===== src/rtl/feeder_pkg.sv =====
// Shared types and defaults for the NAND program feeder.
package feeder_pkg;

    localparam int PROG_LEN_DEFAULT = 8;

    typedef enum logic [2:0] {
        IDLE,
        PRESET,
        RUN,
        SETTLE,
        DONE
    } feeder_state_e;

endpackage


===== src/rtl/nand_program_feeder_prog_shifter.sv =====
// Parallel-load, LSB-first shift register that supplies the serial program bit.
module prog_shifter #(
    parameter int W = 8
) (
    input  logic         clk,
    input  logic         rst_n,
    input  logic         load,
    input  logic         shift,
    input  logic [W-1:0] din,
    output logic         ser
);

    logic [W-1:0] sr;

    always_ff @(posedge clk) begin
        if (!rst_n) begin
            sr <= '0;
        end else if (load) begin
            sr <= din;
        end else if (shift) begin
            sr <= {1'b0, sr[W-1:1]};
        end
    end

    assign ser = sr[0];

endmodule


===== src/rtl/nand_program_feeder.sv =====
// Streams a captured program into a 1-bit NAND accumulator core and captures its result.
// Optional FEEDER_MODEL_EN adds an internal reference accumulator that drives mismatch_o.
//
// state  | meaning
// IDLE   | waiting for start_i, outputs quiet
// PRESET | one-cycle preset pulse to the core
// RUN    | PROG_LEN cycles, one program bit per cycle, bit 0 first
// SETTLE | core output settles, captured into result_o on the closing edge
// DONE   | one-cycle done_o pulse, result_o valid
module nand_program_feeder
    import feeder_pkg::*;
#(
    parameter int PROG_LEN = PROG_LEN_DEFAULT
) (
    input  logic                clk,
    input  logic                rst_n,
    input  logic                start_i,
    input  logic [PROG_LEN-1:0] prog_i,
    input  logic                acc_i,
    output logic                preset_o,
    output logic                d_o,
    output logic                busy_o,
    output logic                done_o,
    output logic                result_o,
    output logic                mismatch_o
);

    localparam int CNT_W = $clog2(PROG_LEN + 1);
    localparam logic [CNT_W-1:0] CNT_LAST = CNT_W'(PROG_LEN - 1);

    feeder_state_e    state, state_nxt;
    logic [CNT_W-1:0] cnt;
    logic             ser;
    logic             load;
    logic             shift;

    prog_shifter #(.W(PROG_LEN)) u_shifter (
        .clk   (clk),
        .rst_n (rst_n),
        .load  (load),
        .shift (shift),
        .din   (prog_i),
        .ser   (ser)
    );

    always_ff @(posedge clk) begin
        if (!rst_n) begin
            state    <= IDLE;
            cnt      <= '0;
            result_o <= 1'b0;
        end else begin
            state <= state_nxt;
            if (load) begin
                cnt <= '0;
            end else if (state == RUN && cnt != CNT_LAST) begin
                cnt <= cnt + 1'b1;
            end
            if (state == SETTLE) begin
                result_o <= acc_i;
            end
        end
    end

    always_comb begin
        state_nxt = state;
        load      = 1'b0;
        shift     = 1'b0;
        preset_o  = 1'b0;
        d_o       = 1'b0;
        busy_o    = 1'b1;
        done_o    = 1'b0;
        case (state)
            IDLE: begin
                busy_o = 1'b0;
                if (start_i) begin
                    load      = 1'b1;
                    state_nxt = PRESET;
                end
            end
            PRESET: begin
                preset_o  = 1'b1;
                state_nxt = RUN;
            end
            RUN: begin
                d_o   = ser;
                shift = 1'b1;
                if (cnt == CNT_LAST) begin
                    state_nxt = SETTLE;
                end
            end
            SETTLE: begin
                state_nxt = DONE;
            end
            DONE: begin
                done_o    = 1'b1;
                state_nxt = IDLE;
            end
            default: begin
                busy_o    = 1'b0;
                state_nxt = IDLE;
            end
        endcase
    end

`ifdef FEEDER_MODEL_EN
    logic model_acc;

    // Reference accumulator: first RUN bit loads, later bits NAND into it.
    always_ff @(posedge clk) begin
        if (!rst_n) begin
            model_acc  <= 1'b0;
            mismatch_o <= 1'b0;
        end else begin
            if (load) begin
                mismatch_o <= 1'b0;
            end
            if (state == RUN) begin
                model_acc <= (cnt == '0) ? ser : ~(ser & model_acc);
            end
            if (state == SETTLE) begin
                mismatch_o <= (model_acc != acc_i);
            end
        end
    end
`else
    assign mismatch_o = 1'b0;
`endif

endmodule


===== config.mk =====
export PLATFORM = ihp-sg13g2
export DESIGN_NAME = nand_program_feeder
export DESIGN_NICKNAME = d
export VERILOG_FILES = /design/src/rtl/feeder_pkg.sv /design/src/rtl/nand_program_feeder_prog_shifter.sv /design/src/rtl/nand_program_feeder.sv
export SDC_FILE = /design/constraint.sdc
export NUM_CORES = 1
export LEC_CHECK = 0
export BUFFER_PORTS_ARGS = -buffer_cell sg13g2_buf_2
export CAP_MARGIN = 20
export CELL_PAD_IN_SITES_DETAIL_PLACEMENT = 2
export CELL_PAD_IN_SITES_GLOBAL_PLACEMENT = 2
export CORE_MARGIN = 20
export CORE_UTILIZATION = 30
export DETAILED_ROUTE_END_ITERATION = 16
export PLACE_DENSITY = 0.77
export SLEW_MARGIN = 10
export SYNTH_ARGS = -nofsm -noshare
export SYNTH_HDL_FRONTEND = slang
export SYNTH_SLANG_ARGS = --single-unit

===== constraint.sdc =====
create_clock -name clk -period 1.7 [get_ports clk]
set_input_delay 0.34 -clock clk [delete_from_list [all_inputs] [get_ports clk]]
set_output_delay 0.34 -clock clk [all_outputs]
set_load 0.05 [all_outputs]

# Yosys cells after proc, flatten, opt, wreduce, memory -nomap -nowiden
# Index checks and enable logic that the tools add are counted.
[totals]
output_inout_bits = 6
register_bits = 16
[classes]
eq_ne = 8
reduce_logical = 6
n_bitwise = 1
mux = 12
add_sub_neg = 1
[ops]
columns = ["op", "n"]
rows = [
  ["$mux 8", 2],
  ["$pmux 3 s4", 1],
  ["$mux 1", 7],
  ["$eq 3x2->1 const B", 2],
  ["$mux 3", 2],
  ["$add 4x1->4 const B", 1],
  ["$eq 4x3->1 const B", 1],
  ["$ne 4x3->1 const B", 1],
  ["$reduce_or 4->1", 1],
  ["$eq 3x1->1 const B", 1],
  ["$eq 3x3->1 const B", 1],
  ["$logic_not 3->1", 1],
  ["$ne 2x1->1 const B", 1],
  ["$ne 2x2->1 const B", 1],
  ["$reduce_and 2->1", 1],
  ["$reduce_bool 2->1", 1],
  ["$reduce_or 2->1", 1],
  ["$logic_and 1x1->1", 1],
  ["$not 1->1", 1],
]

# Depth between registers and ports, before layout
# Gate-level depths: netlist of the first run.
[logic_depth]
word_depth = 4
ltp_mapped = 5

# Hierarchy
# A second synthesis of the first run with hierarchy kept.
[hier_totals]
cells_unflattened = 92
area_unflattened_um2 = 1549.5
[by_module_without_submodules]
columns = ["mod", "cells_per_inst", "seq_area_each_um2", "n_inst", "area_per_inst_um2"]
rows = [
  ["prog_shifter", 44, 391.9, 1, 785.6],
  ["nand_program_feeder", 48, 391.9, 1, 763.9],
]

# Least setup slack after synthesis of the first run
# Ideal clock, no wire load.
[synth_timing]
path_type = "register to output"
from = "register state[0]"
to = "output port preset_o"
required_time_ns = 1.360
t_arrival_ns = 0.784
slack_ns = 0.576
stages_incl_launch_ff = 3
cell_sequence = "dfrbpq_1 -> inv_1 -> nor3_1"
[synth_via]
elab_chain_len = 2
[synth_lines]
columns = ["element", "line", "source"]
rows = [
  ["start, declared", "nand_program_feeder.sv:31", "feeder_state_e state, state_nxt;"],
  ["start signal, assigned", "nand_program_feeder.sv:52", "state <= state_nxt;"],
  ["$eq 3x1->1", "nand_program_feeder.sv:72", "case (state)"],
  ["$mux 1", "nand_program_feeder.sv:72", ""],
  ["end, declared", "nand_program_feeder.sv:20", "output logic preset_o,"],
]
# Every way passes these cells.

# Worst setup path after layout of the first run
[layout_timing]
from = "register state[1]"
to = "output port d_o"
[layout_via]
elab_chain_len = 2
[layout_lines]
columns = ["element", "line", "source"]
rows = [
  ["$eq 3x2->1", "nand_program_feeder.sv:72", ""],
  ["$mux 1", "nand_program_feeder.sv:72", ""],
  ["end, declared", "nand_program_feeder.sv:21", "output logic d_o,"],
]
# Every way passes these cells.

==> results list, run 1 <==
- The wire-length estimate of the detail-placed layout is 2258 um.
* Overflow left after global routing: 0
- Fraction of final layout cells sized beyond drive strength 1: 0.1949
* Number of placed instances with taps included: 113
- Effective utilization at floorplan: 0.3202
* Final period demand of the worst path: 1.323 ns
* Area inside the core boundary: 0.004380 sq mm
- Synthesis produced 83 cells.
- Number of buffers added by the clock tree synthesis step: 5
- Main combinational cell family by area after synthesis: simple AND/OR/NAND/NOR gates
* Max-slew violation count: 0
- Inserted Diodes: 0
- Hold repair after CTS inserted 0 buffers.
- Clock latency at the later pin of the worst-skew pair: 0.19 ns
* Result of the run: finished clean
* Crit path launch: state[1]$_SDFFE_PN0P_
- Number of post-CTS setup repair buffers: 0
- At the pin with the least slew margin, the transition time is 0.3424 ns.
- Timing analysis after detailed placement gives a worst setup slack of 0.5588 ns.
- Avg WL per Cell: 23.91 um
- Length of routed wiring on Metal2: 1713 um
- The H-tree was split into 2 levels.
* Max-Slew Margin vs Limit: 0.8635
- TritonCTS clock tree: built
- Net count of the finished layout: 132
- STA classifies the critical path endpoint as an output port.
* Maximum number of pins on one net before global-route repair: 9
- P per Cell Area: 448.7 mW/mm^2
* Cell area after technology mapping: 0.001403 sq mm
- Distinct cell type count of the synthesized netlist: 24
- In this run the clock root is driven by a buf_2.
- The routed design has 2821 um of wire.
- Compound-Gate Fraction of Synth Area: 0.1499
* Overall global routing resource usage: 0.03635
* Most common cell after layout, fill and taps aside: buf_2
- XOR/XNOR share of the synthesized area: 0.01035
- In this run the worst path has a maximum fanout of 6.
- CTS Buffer Depth: 2
- The path class of the tightest hold or removal check is register to register.
* First DRT Iteration DRCs: 40
* Count of cells resized by post-cts repair: 0
* Share of the yosys chip area belonging to registers: 0.5590
* Standard-cell rows: 17
* Register clock-pin slew on the reported worst setup and hold paths: 0.04 ns
- By startpoint and endpoint, the worst setup path is classified as register to output port.
* Die area: 0.01175 sq mm
* Total length of routed Metal4 wires: 15 um
- STA classifies the critical path startpoint as a register.
* Number of sinks on the clock net: 16
* Worst Reg2Reg Path Length in Cells: 5
* Register area: 783.8 sq um
- The tool flagged a number of max-cap violations equal to 0.
- Endpoints failing hold: 0
* Placed Instance Area: 0.001631 sq mm
- Setup repair after global routing left no endpoint under its margin.
- Static timing analysis puts the maximum clock frequency at 755.7 MHz.
- Crit-path slowest cell: dfrbpq_1
* Share of synthesized area spent on multiplexers: 0
- Avg Cell Area, Syn: 16.90 sq um
- The number of global-route vias before repair is 708.
- Measured on the finished design, the core utilization comes to 0.3828.
- Of the available clock period, the critical path in the final layout requires 0.7784.
- Measured along the x axis, the die boundary spans 108.4 um.
* Area of the multi-input gates: 529.8 sq um
- Worst setup slack for register-to-register paths: 0.64 ns
- Die Y: 108.4 um
* Count of fill cells added during filler insertion: 318
- For this run, the number of Yosys warnings is 1.
* Data required time of the worst path: 1.36 ns
* Worst reg2reg startpoint: state[1]$_SDFFE_PN0P_
- FF-to-FF End: u_shifter.sr[6]$_SDFFE_PN0P_
- Tap cell instance count: 0
- In this run the remaining antenna-violating nets after routing total 0.
* End point of the critical path: d_o
* IO Pins: 18
- Worst setup skew after layout: 0.008876 ns
- For this run, design rule violations remaining after detail routing come to 0.
- Final weighted congestion in routability-driven placement: 0.4884
- Across all layers, the routed design uses 639 vias.
- Buffers on Ports: 16
- Once routing completed, OpenROAD measured the worst setup slack at 0.3766 ns.
* Most used cells in the layout excluding fill and tap cells: buf_2, dfrbpq_1, tiehi
- Setup violations remaining at the end of the flow were counted as 0.
* DRT Pass-1 Iters: 3
* Layout overhead on the synthesized area: 19.53%
- The number of max-fanout violations in the final report is 0.
- First-pass GRT wire length: 4572 um
- For this design the static power due to leakage is 168.3 nW.
- Post-synthesis register bit count: 16
* Number of vias per cell after detailed routing: 5.415
- For this run, the number of standard cells in the final layout without fillers is 118.
- The signal on the critical path passes through nor2b_2, and2_2, and2_1, buf_2.
* Simple-gate share of the synthesized area: 0.2174
* Routed wl Metal3: 1092 um
* CP arrival: 0.98 ns
* Aggregate negative setup slack: 0 ns
- Number of antenna violations at the first check in global routing: 0
- In this design, the stage delay of the slowest critical-path cell is 0.22 ns.
- Peak supply drop: 0.002362 V
* Summed area of non-filler cells in the final layout: 0.001677 sq mm
-- flip-flops by register name (all words and copies together) (netlist names) --
| signal | count |
|---|---|
| result_o | 1 |
| cnt | 4 |
| u_shifter.sr | 8 |
| state | 3 |
-- power breakdown --
group / switching, W / internal (W)
logic: 0.0000492 / 0.0000256
clock network: 0.0000805 / 0.0000581
registers: 0.00000783 / 0.000531
-- kinds of logic (layout without fill, tap and decap cells) --
logic type / count (synthesis) / after routing
DFF: 16 / 16
buffers and inverters: 9 / 29
AOI/OAI and AO/OA: 21 / 21
other: 2 / 17
and+or+nand+nor: 34 / 34
xor gates and xnor gates: 1 / 1
-- routing by layer --
| layer | vias to the layer above | track usage | share of wire |
|---|---|---|---|
| Metal4 | 0 | 0 | 0.0053 |
| Metal1 | 356 | - | - |
| Metal2 | 279 | 0.09951 | 0.61 |
| Metal5 | - | 0 | 0 |
| Metal3 | 4 | 0.05219 | 0.39 |
-- per-stage QoR --
stage | hold slack (ns) | power, W
floorplan | 0.2602 | 0.0005982
global route | 0.3072 | 0.0007851
global placement | 0.2741 | 0.0006180
CTS | 0.2933 | 0.0007606
detailed placement | 0.2805 | 0.0006215
finish | 0.2890 | 0.0007522
-- layout make-up --
cell class / count / area share
Multi-Input combinational cell: 56 / 0.3160
Inverter: 5 / 0.01623
Sequential cell: 16 / 0.4675
Clock buffer: 5 / 0.02706
Tie cell: 17 / 0.07359
Timing Repair Buffer: 19 / 0.09957
-- Yosys cell counts (all sizes together) --
cell / number / share of area
nor4: 1 / 0.0078
a21oi: 10 / 0.065
dfrbpq: 16 / 0.56
nand3b: 1 / 0.0091
inv: 5 / 0.019
o21ai: 2 / 0.013
tielo: 1 / 0.0052
nand3: 5 / 0.032
buf: 4 / 0.034
nor3: 3 / 0.019
nor2: 4 / 0.021
a221oi: 1 / 0.010
tiehi: 1 / 0.0052
a22oi: 8 / 0.062
xnor2: 1 / 0.010
nand2: 10 / 0.052
and4: 2 / 0.021
nor2b: 3 / 0.022
and2: 4 / 0.027
nand2b: 1 / 0.0065
-- worst min-delay path by stage --
stage / from / end / slack (ns) / depth (start not counted)
finish: cnt[3]$_SDFFE_PP0P_ / cnt[2]$_SDFFE_PP0P_ / 0.29 / 1
floorplan: cnt[3]$_SDFFE_PP0P_ / cnt[2]$_SDFFE_PP0P_ / 0.26 / 1
detailed placement: cnt[3]$_SDFFE_PP0P_ / cnt[2]$_SDFFE_PP0P_ / 0.28 / 1
global route: cnt[3]$_SDFFE_PP0P_ / cnt[2]$_SDFFE_PP0P_ / 0.31 / 1
CTS: cnt[3]$_SDFFE_PP0P_ / cnt[2]$_SDFFE_PP0P_ / 0.29 / 1
global placement: cnt[3]$_SDFFE_PP0P_ / cnt[2]$_SDFFE_PP0P_ / 0.27 / 1
-- worst max-delay path, delay by kind of cell, from the launching register on --
kind	cells	cell delay, ns
flip-flops	1	0.22
buffers and inverters	1	0.14
AND/OR/NAND/NOR	3	0.44
Note: power is estimated with default switching activity, not from simulation.
==> inputs of run 2 (changes only) <==
--- a/config.mk
+++ b/config.mk
@@ -5,6 +5,7 @@
 export SDC_FILE = /design/constraint.sdc
 export NUM_CORES = 1
 export LEC_CHECK = 0
+export ABC_AREA = 1
 export BUFFER_PORTS_ARGS = -buffer_cell sg13g2_buf_2
 export CAP_MARGIN = 20
 export CELL_PAD_IN_SITES_DETAIL_PLACEMENT = 2
@@ -12,7 +13,7 @@
 export CORE_MARGIN = 20
 export CORE_UTILIZATION = 30
 export DETAILED_ROUTE_END_ITERATION = 16
-export PLACE_DENSITY = 0.77
+export PLACE_DENSITY = 0.8
 export SLEW_MARGIN = 10
 export SYNTH_ARGS = -nofsm -noshare
 export SYNTH_HDL_FRONTEND = slang
==> constraint.sdc (replaced) <==
create_clock -name clk -period 1.1 [get_ports clk]
set_input_delay 0.22 -clock clk [delete_from_list [all_inputs] [get_ports clk]]
set_output_delay 0.22 -clock clk [all_outputs]
set_load 0.05 [all_outputs]
==> run 2 against run 1 <==
Clock power grew 110%. Total power grew 99%. Worst hold slack got worse by 0.078 ns. Critical path depth decreased by 1. First-iteration DRC count fell by 10%. Combinational power rose to 4.2 times the previous value. Area after synthesis up 23%. Count of clock-buffer cells in the layout did not move. Sequential power increased by 65%. Non-clock buffer count up 4. Cell count increased by 33%. Die area up 14%. Largest cell class is now multi-input combinational cells.
==> results list, run 2 <==
- Averaged over all synthesized cells, the footprint is 14.39 sq um.
- Setup violations remaining at the end of the flow were counted as 0.
* Net count of the finished layout: 171
- After synthesis, the largest family of logic cells by area is simple AND/OR/NAND/NOR gates.
* Number of antenna violations at the first check in global routing: 0
- Detailed placement finished with a half-perimeter wire length of 2771 um.
- Post-layout total power: 0.001498 W
- Largest cells by area after synthesis: dfrbpq_1, nand2_1, nand2_2, nor2_1, nand4_1
* Worst path cell trace: nor3_2, nand3b_1, buf_4
- Cell area after technology mapping: 0.001727 sq mm
- Measured on the finished design, the core utilization comes to 0.3828.
* CP arrival: 0.78 ns
* Nature of the critical path endpoint: output port
* FF-to-FF End: u_shifter.sr[6]$_SDFFE_PN0P_
- Area inside the core boundary: 0.005412 sq mm
* Inserted Diodes: 0
* End point of the critical path: busy_o
- For flop-to-flop paths, the worst setup slack is 0.11 ns.
- For this design the static power due to leakage is 209.0 nW.
- Data required time of the worst path: 0.88 ns
- Row generation in the floorplan step produced 19 rows.
* Post-synthesis register bit count: 16
* CTS Hold Bufs: 0
- The worst hold path begins at rst_n.
- Endpoints failing hold: 0
- The clock passes through at most 2 buffers.
- Critical Path Source Type: register
- Of the post-synthesis cell area, the part taken by muxes is 0.
- The die covers 0.01343 sq mm.
- Setup repair after global routing missed its margin: false
- Leaving out fill and tap cells, the most frequent cell in the layout is nand2_1.
- Max-Cap Viols: 0
- Number of flip-flops under the largest register name: 8
* Hold WS: 0.2109 ns
- Summed over all layers, the global routing overflow is 0.
* H-tree depth reported by CTS: 2
* CP max stage delay: 0.24 ns
- Of the total synthesized cell area, the portion taken by AND, OR, NAND and NOR gates is 0.4160.
* Crit-path slowest cell: dfrbpq_1
* Post-route ant nets: 0
* Total number of yosys warnings: 1
* Slew of the pin with the lowest slew margin: 0.1967 ns
- Register clock-pin slew on the reported worst setup and hold paths: 0.03 ns
- Worst setup skew after layout: 0.002960 ns
* Most used cells in the layout excluding fill and tap cells: nand2_1, tiehi, dfrbpq_1
- Top cells by count, synth: nand2_1, dfrbpq_1, nor2_1
* Most used flip-flop cell after synthesis: dfrbpq_1
- Before antenna repair, the detailed router went through 4 iterations.
* Kind of critical path: register to output port
* IO Pins: 18
* Leading area contributor after synthesis: dfrbpq_1
- Result of the run: finished clean
- Number of sinks on the clock net: 16
- For this run, the number of standard cells in the final layout without fillers is 157.
- Die Y: 115.9 um
- Tap insertion was completed with 0 tapcells.
- In this run the worst hold path is classified as primary input to register.
- Dividing the final minimum period by the clock period gives 0.9078.
- Of all nets on the critical path, the largest fanout is 6.
* Overall routed net length: 3392 um
- Aggregate negative setup slack: 0 ns
* P per Cell Area: 723.1 mW/mm^2
* Overall global routing resource usage: 0.03903
- Number of buffers added by the clock tree synthesis step: 5
* Effective utilization at floorplan: 0.3191
* Area fraction of the dominant cell type after synthesis: 0.4538
- TritonCTS clock tree: built
* Share of the yosys chip area belonging to registers: 0.4538
- First DRT Iteration DRCs: 36
- Remaining design rule violation count: 0
- Clock latency at the later pin of the worst-skew pair: 0.19 ns
- After detailed routing, the number of vias per cell comes to 5.108.
- The startpoint identified for the worst register-to-register timing path is state[2]$_SDFFE_PN0P_.
- Synthesis handed over a netlist of 120 instances.
* Number of placed instances with taps included: 151
- Top flop regs: u_shifter.sr: 8 flops, cnt: 4 flops, state: 3 flops
- Max-slew violation count: 0
- Crit path launch: state[1]$_SDFFE_PN0P_
* Width of the die: 115.9 um
- The register with the most flip-flops in the final layout is u_shifter.sr.
- Dividing the detail-routed wire length by the instance count gives 21.61 um.
- Max-fanout violation count: 0
* Final period demand of the worst path: 0.9986 ns
- The count of buffers added on input and output ports is 16.
- Clock tree synthesis selected as its root buffer the cell buf_4.
- XOR/XNOR share of the synthesized area: 0
- The first global-routing pass estimated 5760 um of wire.
- The number of global-route vias before repair is 953.
* Peak supply drop: 0.004363 V
* Max-Slew Margin vs Limit: 0.9216
* Layout overhead on the synthesized area: 19.96%
* FMAX: 1001 MHz
- Final weighted congestion in routability-driven placement: 0.4936
- Vias after detailed routing: 802
- Distinct cell type count of the synthesized netlist: 20
- Of the cells placed in the final design, the portion with a size suffix greater than 1 is 0.3185.
- Most instantiated library cell after synthesis: nand2_1
- Counting cells, the worst reg-to-reg path comes to 9.
* Compound-Gate Fraction of Synth Area: 0.03151
- Maximum number of pins on one net before global-route repair: 9
-- run 2: cell count changes after synthesis, sizes merged, moves of 2 or more --
cell / delta
a21oi: -6
a22oi: -8
and2: -4
and4: -2
buf: +2
inv: +6
nand2: +24
nand3: -2
nand4: +7
nor2: +16
nor2b: +7
-- run 2: power breakdown --
part | internal [W] | switching, W
logic | 0.000119 | 0.000194
clock network | 0.000166 | 0.000131
registers | 0.000857 | 0.0000309
total | 0.00114 | 0.000356
-- run 2: cells by family (layout without fill, tap and decap cells) --
| logic type | after synthesis | after routing |
|---|---|---|
| compound gates | 6 | 6 |
| simple gates | 79 | 79 |
| flops | 16 | 16 |
| buf+inv | 17 | 39 |
| other cells | 2 | 17 |
-- run 2: worst min-delay path by stage --
stage | to | slack, ns | cells past startpoint
after floorplan | cnt[3]$_SDFFE_PP0P_ | 0.27 | 2
after global placement | result_o$_SDFFE_PN0P_ | 0.28 | 2
after detailed placement | result_o$_SDFFE_PN0P_ | 0.29 | 2
after CTS | result_o$_SDFFE_PN0P_ | 0.21 | 3
after global routing | result_o$_SDFFE_PN0P_ | 0.21 | 3
final | result_o$_SDFFE_PN0P_ | 0.21 | 3
-- run 2: critical path: cells and delay by family (launching register included) --
family	cells	cell delay, ns
flops	1	0.24
simple gates	2	0.22
buf+inv	1	0.13
-- run 2: final cells by class --
class                      instances  area (sq um)
multi-input combinational         85         787.4
fill                             400          3340
timing repair buffer              23         237.7
tie                               17         123.4
sequential                        16         785.6
clock buffer                       5         72.58
inverter                          11         65.32
-- run 2: stage by stage --
stage,cell area [sq um],setup slack (ns)
global route,2072,0.005515
global placement,1943,0.1431
detailed placement,1943,0.1016
finish,2072,0.1014
CTS,2029,0.02060
floorplan,1843,0.07609
-- run 2: repair_timing --
item                       in CTS  in global routing
setup buffers                   1                  0
resized for setup               1                  8
setup endpoints to repair       1                  6
-- run 2: layer usage --
metal / wire, um / part of all wire / global-route usage
Metal4: 0 / 0 / 0
Metal3: 1412 / 0.42 / 0.06039
Metal2: 1979 / 0.58 / 0.1009
Metal5: 0 / 0 / 0
==> inputs of run 3 (changes only) <==
--- a/config.mk
+++ b/config.mk
@@ -5,15 +5,16 @@
 export SDC_FILE = /design/constraint.sdc
 export NUM_CORES = 1
 export LEC_CHECK = 0
-export ABC_AREA = 1
+export ABC_AREA = 0
+export ABC_CLOCK_PERIOD_IN_PS = 1100
 export BUFFER_PORTS_ARGS = -buffer_cell sg13g2_buf_2
 export CAP_MARGIN = 20
 export CELL_PAD_IN_SITES_DETAIL_PLACEMENT = 2
 export CELL_PAD_IN_SITES_GLOBAL_PLACEMENT = 2
 export CORE_MARGIN = 20
-export CORE_UTILIZATION = 30
+export CORE_UTILIZATION = 31
 export DETAILED_ROUTE_END_ITERATION = 16
-export PLACE_DENSITY = 0.8
+export PLACE_DENSITY = 0.82
 export SLEW_MARGIN = 10
 export SYNTH_ARGS = -nofsm -noshare
 export SYNTH_HDL_FRONTEND = slang
==> run 3 against run 2 <==
Via count is 15% lower. Sequential power fell by 5.9%. Worst setup slack got worse by 0.087 ns. Worst hold slack is essentially flat. Cell count is 20% lower. Count of clock-buffer cells in the layout unchanged. Sequential share of layout area grew 6.2 points. Register-to-register slack worse by 0.02 ns. Combinational power is 56% lower. Cell area down 14%.
==> results list, run 3 (synthesized netlist as in run 1, its figures left out) <==
* IO Pins: 18
* Number of buffers added by the clock tree synthesis step: 5
- Combinational cell fraction of total power: 0.115
* Result of the run: finished clean
* DRT Pass-1 Iters: 4
* Metal3 routing resource usage after global routing: 0.05528
* Number of vias per cell after detailed routing: 5.389
- In this run the remaining antenna-violating nets after routing total 0.
- STA classifies the critical path endpoint as an output port.
* Period Utilization, post-route: 0.9870
* CTS Buffer Depth: 2
- 0 antenna diodes ended up in the layout.
- For this run, global-route usage on Metal4 was measured as 0.
- In this run the critical register-to-register path is captured at u_shifter.sr[3]$_SDFFE_PN0P_.
- The number of pins exceeding their max-slew limit in the final report came to 0.
- The critical path is of the register to output port type.
- Layout overhead on the synthesized area: 27.68%
* CTS Hold Bufs: 0
- The register with the most flip-flops in the final layout is u_shifter.sr.
- The number of endpoints with negative hold slack in the final report is 0.
- Of the total power, registers draw 0.702.
- H-tree depth reported by CTS: 2
- Area inside the core boundary: 0.004287 sq mm
- Die area: 0.01150 sq mm
* Worst reg2reg startpoint: state[1]$_SDFFE_PN0P_
- Hold WS: 0.2105 ns
* Slew of the pin with the lowest slew margin: 0.1415 ns
* Count of fill cells added during filler insertion: 314
- The worst hold path begins at prog_i[7].
* Tap cell instance count: 0
- Of the total power, the share spent switching nets is 0.1861.
* Net count of the finished layout: 140
- The number of max-fanout violations in the final report was 0.
- Static Leak: 155.3 nW
- In the global route stage, Metal2 resource usage came out at 0.09835.
* Data required time of the worst path: 0.88 ns
- After legalization and detailed placement, the total HPWL measured 2269 um.
- In this run the worst setup path begins at state[1]$_SDFFE_PN0P_.
- The worst hold path belongs to the class primary input to register.
- The cell sitting at the root of the clock tree is a buf_2.
* Post-layout total power: 0.001190 W
- Overall global routing resource usage: 0.03701
- Counting I/O delays and the setup requirement, the final critical path takes 1.086 ns.
- GRT busiest layer: Metal2
- P per Cell Area: 664.2 mW/mm^2
- The worst setup path is launched from a register.
* CP arrival: 0.87 ns
* Net switching component of the power: 0.0002214 W
- The library cells used most frequently in the layout, excluding fill and tap cells, are buf_2, tiehi, dfrbpq_1.
- Setup repair after global routing missed its margin: true
- Peak supply drop: 0.003857 V
- First DRT Iteration DRCs: 54
- Total internal power: 0.0009680 W
- Entering global routing, the biggest net connects 9 pins.
- The final route contains 679 vias.
- Clock latency at the later pin of the worst-skew pair: 0.18 ns
- The share of total power dissipated in the clock network is 0.182.
- In the final layout, the share of cells above drive strength 1 is 0.2460.
* Worst Reg2Reg Path Length in Cells: 7
* Top flop regs: u_shifter.sr: 8 flops, cnt: 4 flops, state: 3 flops
- Routability-driven placement finished with a final weighted congestion of 0.5052.
* Number of antenna violations at the first check in global routing: 0
- Width of the die: 107.3 um
- After detailed routing, the number of remaining DRC violations is 0.
* CP Max Fanout: 5
- Max-Slew Margin vs Limit: 0.9436
- For this configuration, the core starts out at a cell density of 0.3271.
- TritonCTS built the clock tree.
- Setup total negative slack on the finished layout was measured at 0 ns.
* First-pass GRT wire length: 4356 um
- Via count of the first global-routing pass: 686
* Overall routed net length: 2924 um
* Number of flip-flops under the largest register name: 8
- Overflow left after global routing: 0
* Worst setup slack for register-to-register paths: 0.09 ns
- Dividing the detail-routed wire length by the instance count gives 23.21 um.
- Following the worst setup path forward leads to its endpoint at d_o.
* Most common cell after layout, fill and taps aside: buf_2
- Timing would allow up to 921.0 MHz.
- The tool flagged a number of max-cap violations equal to 0.
- Count of final setup violators: 0
- Standard-cell rows: 17
- Clock-pin slew was measured on the worst setup and hold paths at 0.05 ns.
- Between clock sinks in the finished design, the worst skew comes to 0.004650 ns.
* Die Y: 107.3 um
- During placement, the flow inserted port buffers numbering 16.
* Number of sinks on the clock net: 16
[run 3: cell types whose count changed in the layout (fill, tap and decap cells not counted), sizes merged, moves of 2 or more]
cell	change
nand4	-7
nor2b	-7
a22oi	+8
nand2	-24
nand3	+2
and4	+2
and2	+4
inv	-6
buf	+4
a21oi	+6
nor2	-16
[run 3: repair_timing]
item | CTS | global route
pin swaps | 2 | 1
endpoints found under the setup margin | 2 | 2
gates resized for setup | 5 | 5
setup buffers | 0 | 5
[run 3: final cells by class]
type / instances / area (sq um) / area share
tie cells: 17 / 123.4 / 0.06890
repair buffers: 27 / 263.1 / 0.1469
inverters: 5 / 29.03 / 0.01621
flip-flops and latches: 16 / 789.3 / 0.4407
multi-input cells: 56 / 540.7 / 0.3019
clock buffers: 5 / 45.36 / 0.02533
[run 3: how the worst min path moves through the flow]
stage / to / slack (ns) / cells after the start
3_3_place_gp: cnt[2]$_SDFFE_PP0P_ / 0.28 / 1
2_1_floorplan: cnt[2]$_SDFFE_PP0P_ / 0.26 / 1
5_1_grt: u_shifter.sr[7]$_SDFFE_PN0P_ / 0.19 / 3
4_1_cts: u_shifter.sr[7]$_SDFFE_PN0P_ / 0.21 / 3
3_5_place_dp: u_shifter.sr[7]$_SDFFE_PN0P_ / 0.29 / 2
6_report: u_shifter.sr[7]$_SDFFE_PN0P_ / 0.21 / 3
[run 3: through the flow]
| stage | utilization | setup WS (ns) | area [sq um] | instances |
|---|---|---|---|---|
| after global routing | 0.4177 | -0.04227 | 1791 | 126 |
| after floorplan | - | 0.08599 | 1519 | 98 |
| final | 0.4177 | 0.01428 | 1791 | 126 |
| after CTS | 0.4037 | -0.002560 | 1731 | 121 |
| after global placement | 0.3881 | 0.1764 | 1664 | 116 |
| after detailed placement | 0.3881 | 0.1332 | 1664 | 116 |
[run 3: power by group through the flow]
stage / combinational, W / sequential, W / clock (W)
after global routing: 0.000151 / 0.000835 / 0.000258
after CTS: 0.000124 / 0.000834 / 0.000229
after global placement: 0.000119 / 0.000843 / 0
after floorplan: 0.0000842 / 0.000841 / 0
final: 0.000137 / 0.000836 / 0.000217
after detailed placement: 0.000123 / 0.000845 / 0
[run 3: routing by layer]
layer | wire, um | share of wire
Metal2 | 1645 | 0.56
Metal3 | 1179 | 0.40
Metal4 | 99 | 0.034
Metal5 | 0 | 0
[run 3: critical path, stage by stage, from the launching register on]
cell and delay [ns]:
dfrbpq_2 0.22, nor2b_2 0.13, and2_2 0.14, and2_1 0.11
buf_8 0.09
